File: config.mk
export PLATFORM = ihp-sg13g2
export DESIGN_NAME = mem_arbiter
export DESIGN_NICKNAME = d
export VERILOG_FILES = /design/src/rtl/mem_arbiter.sv
export SDC_FILE = /design/constraint.sdc
export NUM_CORES = 1
export LEC_CHECK = 0
export ABC_AREA = 0
export BUFFER_PORTS_ARGS = -buffer_cell sg13g2_buf_2
export CAP_MARGIN = 30
export CORE_UTILIZATION = 40
export CTS_CLUSTER_SIZE = 8
export DETAILED_ROUTE_END_ITERATION = 10
export MAX_ROUTING_LAYER = Metal4
export PLACE_DENSITY = 0.75
export SLEW_MARGIN = 0
export SYNTH_ARGS = -nofsm -noshare
export SYNTH_HDL_FRONTEND = slang
export SYNTH_SLANG_ARGS = --single-unit
File: constraint.sdc
create_clock -name clk -period 1.45 [get_ports clk]
set_input_delay 0.145 -clock clk [delete_from_list [all_inputs] [get_ports clk]]
set_output_delay 0.145 -clock clk [all_outputs]
set_load 0.05 [all_outputs]
File: src/rtl/mem_arbiter.sv
// mem_arbiter: round-robin arbiter sharing one LPDDR2 port between instruction fetch and data.
// Define MEM_ARBITER_TIMEOUT_EN to abort accesses that sit in WAIT for TIMEOUT_CYCLES cycles.
module mem_arbiter #(
    parameter int TIMEOUT_CYCLES = 255
) (
    input  logic        clk,
    input  logic        rst,
    input  logic        if_req,
    input  logic [29:0] if_addr,
    output logic [31:0] if_rdata,
    output logic        if_ack,
    input  logic        d_rreq,
    input  logic        d_wreq,
    input  logic [29:0] d_addr,
    input  logic [31:0] d_wdata,
    output logic [31:0] d_rdata,
    output logic        d_ack,
    output logic [26:0] lpddr2_address,
    output logic [31:0] lpddr2_write_data,
    input  logic [31:0] lpddr2_read_data,
    output logic        lpddr2_rreq,
    output logic        lpddr2_wreq,
    input  logic        lpddr2_ack,
    output logic        busy,
    output logic        grant,
    output logic        err
);

    typedef enum logic [1:0] {IDLE, ISSUE, WAIT, DONE} state_t;

    state_t      r_state;
    state_t      w_state_next;
    logic        r_grant;
    logic        r_we;
    logic        r_err;
    logic        r_last_data;
    logic [29:0] r_addr;
    logic [31:0] r_wdata;
    logic [31:0] r_if_rdata;
    logic [31:0] r_d_rdata;

    logic        w_any_d;
    logic        w_start;
    logic        w_grant_next;
    logic        w_oor;
    logic        w_active;
    logic        w_timeout;
    logic        w_done_entry;
    logic        w_fault;
    logic [31:0] w_done_data;

    assign w_any_d      = d_rreq | d_wreq;
    assign w_start      = (r_state == IDLE) && (if_req || w_any_d);
    // On contention the side that was not served last wins.
    assign w_grant_next = (if_req && w_any_d) ? ~r_last_data : w_any_d;
    assign w_oor        = |r_addr[29:27];
    assign w_active     = ((r_state == ISSUE) || (r_state == WAIT)) && !w_oor;
    assign w_done_data  = w_fault ? 32'd0 : lpddr2_read_data;

`ifdef MEM_ARBITER_TIMEOUT_EN
    localparam int CNT_W = $clog2(TIMEOUT_CYCLES + 1);

    logic [CNT_W-1:0] r_wait_cnt;

    always_ff @(posedge clk or negedge rst) begin
        if (!rst) begin
            r_wait_cnt <= '0;
        end else if (w_start) begin
            r_wait_cnt <= '0;
        end else if (r_state == WAIT) begin
            r_wait_cnt <= r_wait_cnt + CNT_W'(1);
        end
    end

    assign w_timeout = (r_state == WAIT) && (r_wait_cnt == CNT_W'(TIMEOUT_CYCLES - 1));
`else
    // The parameter has no effect when the timeout feature is left out.
    localparam int unused_timeout_cycles = TIMEOUT_CYCLES;

    assign w_timeout = 1'b0;
`endif

    always_comb begin
        w_state_next = r_state;
        w_done_entry = 1'b0;
        w_fault      = 1'b0;
        case (r_state)
            IDLE: begin
                if (w_start) w_state_next = ISSUE;
            end
            ISSUE: begin
                if (w_oor) begin
                    w_state_next = DONE;
                    w_done_entry = 1'b1;
                    w_fault      = 1'b1;
                end else if (lpddr2_ack) begin
                    w_state_next = DONE;
                    w_done_entry = 1'b1;
                end else begin
                    w_state_next = WAIT;
                end
            end
            WAIT: begin
                if (lpddr2_ack) begin
                    w_state_next = DONE;
                    w_done_entry = 1'b1;
                end else if (w_timeout) begin
                    w_state_next = DONE;
                    w_done_entry = 1'b1;
                    w_fault      = 1'b1;
                end
            end
            DONE: begin
                w_state_next = IDLE;
            end
            default: begin
                w_state_next = IDLE;
            end
        endcase
    end

    always_ff @(posedge clk or negedge rst) begin
        if (!rst) begin
            r_state     <= IDLE;
            r_grant     <= 1'b0;
            r_we        <= 1'b0;
            r_err       <= 1'b0;
            r_last_data <= 1'b1;
            r_addr      <= '0;
            r_wdata     <= '0;
            r_if_rdata  <= '0;
            r_d_rdata   <= '0;
        end else begin
            r_state <= w_state_next;
            if (w_start) begin
                r_grant <= w_grant_next;
                r_addr  <= w_grant_next ? d_addr : if_addr;
                r_we    <= w_grant_next & d_wreq;
                r_err   <= w_grant_next & d_rreq & d_wreq;
                r_wdata <= w_grant_next ? d_wdata : 32'd0;
            end
            if (w_done_entry) begin
                r_last_data <= r_grant;
                if (w_fault) r_err <= 1'b1;
                if (r_grant) r_d_rdata  <= w_done_data;
                else         r_if_rdata <= w_done_data;
            end
        end
    end

    assign busy              = (r_state != IDLE);
    assign grant             = r_grant;
    assign if_ack            = (r_state == DONE) && !r_grant;
    assign d_ack             = (r_state == DONE) && r_grant;
    assign err               = (r_state == DONE) && r_err;
    assign if_rdata          = r_if_rdata;
    assign d_rdata           = r_d_rdata;
    assign lpddr2_rreq       = w_active && !r_we;
    assign lpddr2_wreq       = w_active && r_we;
    assign lpddr2_address    = r_addr[26:0];
    assign lpddr2_write_data = r_wdata;

endmodule

* Yosys cells after proc, flatten, opt, wreduce, memory -nomap -nowiden
Index checks and enable logic that the tools add are counted.
Widths: inputs -> output; s select.
** Cells by class
- Bitwise operators :: 6
- Equal/unequal tests :: 5
- Muxes and demuxes :: 17
- Reduce and logical (&&, ||, !) cells :: 19
** Operators by type and width (number)
- $mux 32 :: 2
- $mux 30 :: 1
- $mux 1 :: 10
- $logic_and 1x1->1 :: 8
- $pmux 2 s4 :: 1
- $reduce_and 2->1 :: 3
- $eq 2x2->1 const B :: 2
- $mux 2 :: 2
- $ne 2x2->1 const B :: 2
- $and 1x1->1 :: 3
- $logic_not 1->1 :: 3
- $reduce_or 3->1 :: 1
- $eq 2x1->1 const B :: 1
- $logic_not 2->1 :: 1
- $logic_or 1x1->1 :: 2
- $not 1->1 :: 2
- $pmux 1 s2 :: 1
- $reduce_bool 2->1 :: 1
- $or 1x1->1 :: 1
** Word-level totals
- Bits of input ports :: 130
- Logic and storage cells :: 56
- Flip-flop bits (word level) :: 132
- Output and inout bits :: 130

* Depth between registers and ports, before layout
- Depth in word-level cells :: 8
- Depth in mapped cells :: 7

* Worst setup path after synthesis
Ideal clock, no wire load.
- Kind :: flip-flop to flip-flop
- From :: reg r_state[1]
- To :: reg r_if_rdata[10], in the netlist if_rdata[10]
- Slack :: 287 ps
- Cell stages (with the launch flop) :: 8
- Arrival :: 1039 ps
- Library setup time :: 123 ps
- Cells stage by stage :: dfrbpq_1 -> buf_16 -> nand2b_2 -> o21ai_1 -> nor2b_2 -> buf_8 -> buf_16 -> mux2_1
** On the way
- Longest elaborated chain between the ends :: 3
- Elaborated cells between the ends (all ways) :: 6
- Classes of those cells :: eq/ne (2); mux (3); reduce/logical (1)
** Ends and longest elaborated chain
- from (decl) :: line 31 : state_t r_state;
- from (signal assigned) :: line 134 : r_state <= w_state_next;
- $eq 2x2->1 / $eq 2x1->1 (equally long branches) :: line 87 : case (r_state)
- $pmux 1 s2 / $mux 1 (equally long branches)
- $reduce_and 2->1 (no line) / $mux 32 (equally long branches)
- to (signal assigned) :: line 146 : else r_if_rdata <= w_done_data;
- to (decl) :: line 39 : logic [31:0] r_if_rdata;
Several ways; a longest one is shown, not always the timed one.
A chain may end at the register's enable or synchronous reset.

* Worst setup path after layout
- From :: reg r_state[1]
- To :: out lpddr2_rreq
** On the way
- Longest elaborated chain between the ends :: 4
- Elaborated cells between the ends (all ways) :: 5
- Classes of those cells :: eq/ne (2); reduce/logical (3)
** Ends and longest elaborated chain
- $eq 2x1->1 / $eq 2x2->1 (equally long branches) :: line 57 : assign w_active = ((r_state == ISSUE) || (r_state == WAIT)) && !w_oor;
- $logic_or 1x1->1 (*) :: line 57
- $logic_and 1x1->1 (*) :: line 57
- $logic_and 1x1->1 (*) :: line 158 : assign lpddr2_rreq = w_active && !r_we;
- to (decl) :: line 21 : output logic lpddr2_rreq,
Every way passes the cells marked *; elsewhere a longest branch is shown, timed or not.

==> results_dict.tcl <==
set metrics [dict create \
    status "complete, but fails checks" \
    violations "max-fanout violations" \
    vias_per_cell 5.32 \
    hold_viol_final 0 \
    ys_top_cells_by_count "132 x dfrbpq_1, 123 x mux2_1, 35 x nor2b_1" \
    vias 4466 \
    final-setup-viol-count 0 \
    yosys.area_share.xor_xnor 0.00134 \
    synth-compound-area-share 0.0306 \
    htree_levels 5 \
    grtUsageTotal 0.110 \
    cts_resized 0 \
    relSlewSlack 0.902 \
    drive_gt1_frac 0.401 \
    synth_top_area_cell "dfrbpq_1" \
    grt_pass1_vias 4978 \
    rows 43 \
    synth_cells 477 \
    numCtsBuffers 49 \
    antenna_found_initial 0 \
    end_kind "output port" \
    place.gp.congestion 0.741 \
    cts_tree "built" \
    dr.pass1.iters 4 \
    synthTopCellsByArea "dfrbpq_1 60%, mux2_1 21%, nor2b_1 2.9%, o21ai_1 2.8%, nand3_1 2.8%" \
    gr-total-overflow 0 \
    portBuffers 259 \
    yosysMostFrequentCell "dfrbpq_1" \
    synth_seq_cells 132 \
    dieArea_um2 39900 \
    final.min_clock_period_ns 1.32 \
    p_leak_uw 0.864 \
    syn2layout_area_growth_pct 40.6 \
    cts_buffer_depth 3 \
    nets 968 \
    cp.buffers_inverters 2 \
    finalCritPeriodShare 0.910 \
    drv_fanout 1 \
    routedWlPerCell_um 29.0 \
    setup_slack_ns 0.131 \
    drt_iter0_markers 187 \
    drc 0 \
    cts.clk_slew.worst_paths_ns 0.02 \
    ys_warn_count 1 \
    crit_path_max_fanout 6 \
    num_tap_cells 0 \
    finalClockSkew_ns 0.00508 \
    cts_root_buf "buf_8" \
    finalWirelength_um 24400 \
    crit_required_ns 1.31 \
    crit_family "buffers and inverters" \
    grt_pass1_wl_um 35500 \
    die_y_um 200 \
    critical-path-slowest-cell "dfrbpq_1" \
    multi_input_area_um2 3470 \
    grt_max_degree 17 \
    antenna_cells 0 \
    syn-cell-area_um2 10900 \
    cp-start-kind "flop" \
    syn-num-nets 607 \
    max_cap_viol_count 0 \
    io_pins 260 \
    dp.cells 753 \
    fin_tns_setup_ns 0 \
    ff_latch_area_um2 6470 \
    fin_cells 840 \
    path_cells "buf_1 -> xor2_1 -> nand2_1 -> nor2_1 -> buf_2" \
    synth-simple-area-share 0.0787 \
    hold_class "primary input to flop" \
    design.core.area_um2 26700 \
    drv_slew 0 \
    floorplan.initialDensity 0.407 \
    syn_avg_cell_area_um2 22.8 \
    synthFlopType "dfrbpq_1" \
    pre_cts_ws_ns 0.174 \
    ant_nets 0 \
    nFillCells 1313 \
    worstSetupPathType "flop to output port" \
    holdWs_ns 0.0150 \
    timing.fmax_mhz 758 \
    chipWidth_um 200 \
    synth.top_cell.area_share 0.596 \
    cp.arrival_ns 1.17 \
    post-cts-setup-buffers 0 \
    synth_comb_area_leader "multiplexers" \
    synthMuxAreaShare 0.209 \
    power.density_cell_area_nw_per_um2 1310 \
    worst_pin_slew_ns 0.245 \
    cts_sinks 132 \
    ys_types 28 \
    rsz0062_at_grt "no" \
    vdd_ir_drop_max_v 0.0164 \
    place.detailed.hpwl_um 18700 \
    max_stage_delay_ns 0.19 \
    clk_latency_ns 0.37 \
    yosysSeqAreaShare 0.596 \
]
[cell type report]
type                       instances  area share
clock inverter                     4     0.00143
clock buffer                      49      0.0986
multi-input combinational        253       0.228
inverter                          34      0.0121
sequential                       132       0.424
timing repair buffer             368       0.237
[where the power goes]
| group | internal (uW) | switching [uW] |
|---|---|---|
| clock network | 3270 | 1300 |
| registers | 7390 | 613 |
| logic | 2860 | 4500 |
| total | 13500 | 6410 |
[worst register-to-register path: cells and delay by family (launching register included)]
kind / cells / stage delay [ns]
simple gates: 2 / 0.35
flops: 1 / 0.26
compound gates: 1 / 0.12
mux: 1 / 0.20
buf+inv: 1 / 0.25
[layout by cell type (no fill, tap or decap), types with 2 or more instances in the layout]
cell	n
buf_2	269
dfrbpq_1	132
mux2_1	123
buf_1	54
buf_8	40
inv_1	38
nor2b_1	35
o21ai_1	34
dlygate4sd3_1	34
nand3_1	33
buf_16	16
nor2_1	6
buf_4	4
nand2_1	2
and3_1	2
nor3_1	2
nand2b_1	2
nand3b_1	2
mux2_2	2
[state kept, by name (all words and copies together), names as in the netlist]
name / cells
r_last_data: 1
r_we: 1
d_rdata: 32
r_addr: 30
lpddr2_write_data: 32
r_state: 2
r_err: 1
grant: 1
if_rdata: 32
[cell families (layout without fill, tap and decap cells)]
family,Yosys count,in the layout
mux,125,125
xor+xnor,1,1
simple gates,91,91
flops,132,132
compound gates,36,36
buf+inv,92,455
[through the flow]
stage               total power [uW]  cell area [um2]   util
finish                         19900            15300  0.572
global route                   20700            15300  0.572
CTS                            20100            15300  0.572
detailed placement             15400            13200  0.494
global placement               15300            13200  0.494
floorplan                      13600            10900      -
[per-layer routing]
metal / GRT usage / routed length, um
Metal2: 0.188 / 12900
Metal4: 0.00178 / 347
Metal3: 0.134 / 11200
Metal5: - / 0
[final timing paths]
check                           slack [ns]                     to                  start  depth (start not counted)
worst max-delay path                  0.13            lpddr2_rreq             r_state[1]                          5
worst min-delay path                  0.02                  r_err                 d_rreq                          3
worst max register to register        0.16           if_rdata[24]             r_state[0]                          5
worst min register to register        0.29  lpddr2_write_data[24]  lpddr2_write_data[24]                          2
max in group asynchronous             0.83  lpddr2_write_data[24]                    rst                          3
min in group asynchronous             0.07            d_rdata[30]                    rst                          1
[repair_timing]
action / CTS / global route
hold endpoints to repair: 34 / 0
hold buffers: 34 / 0
setup endpoints to repair: 0 / 0
(Power assumes the default switching activity.)
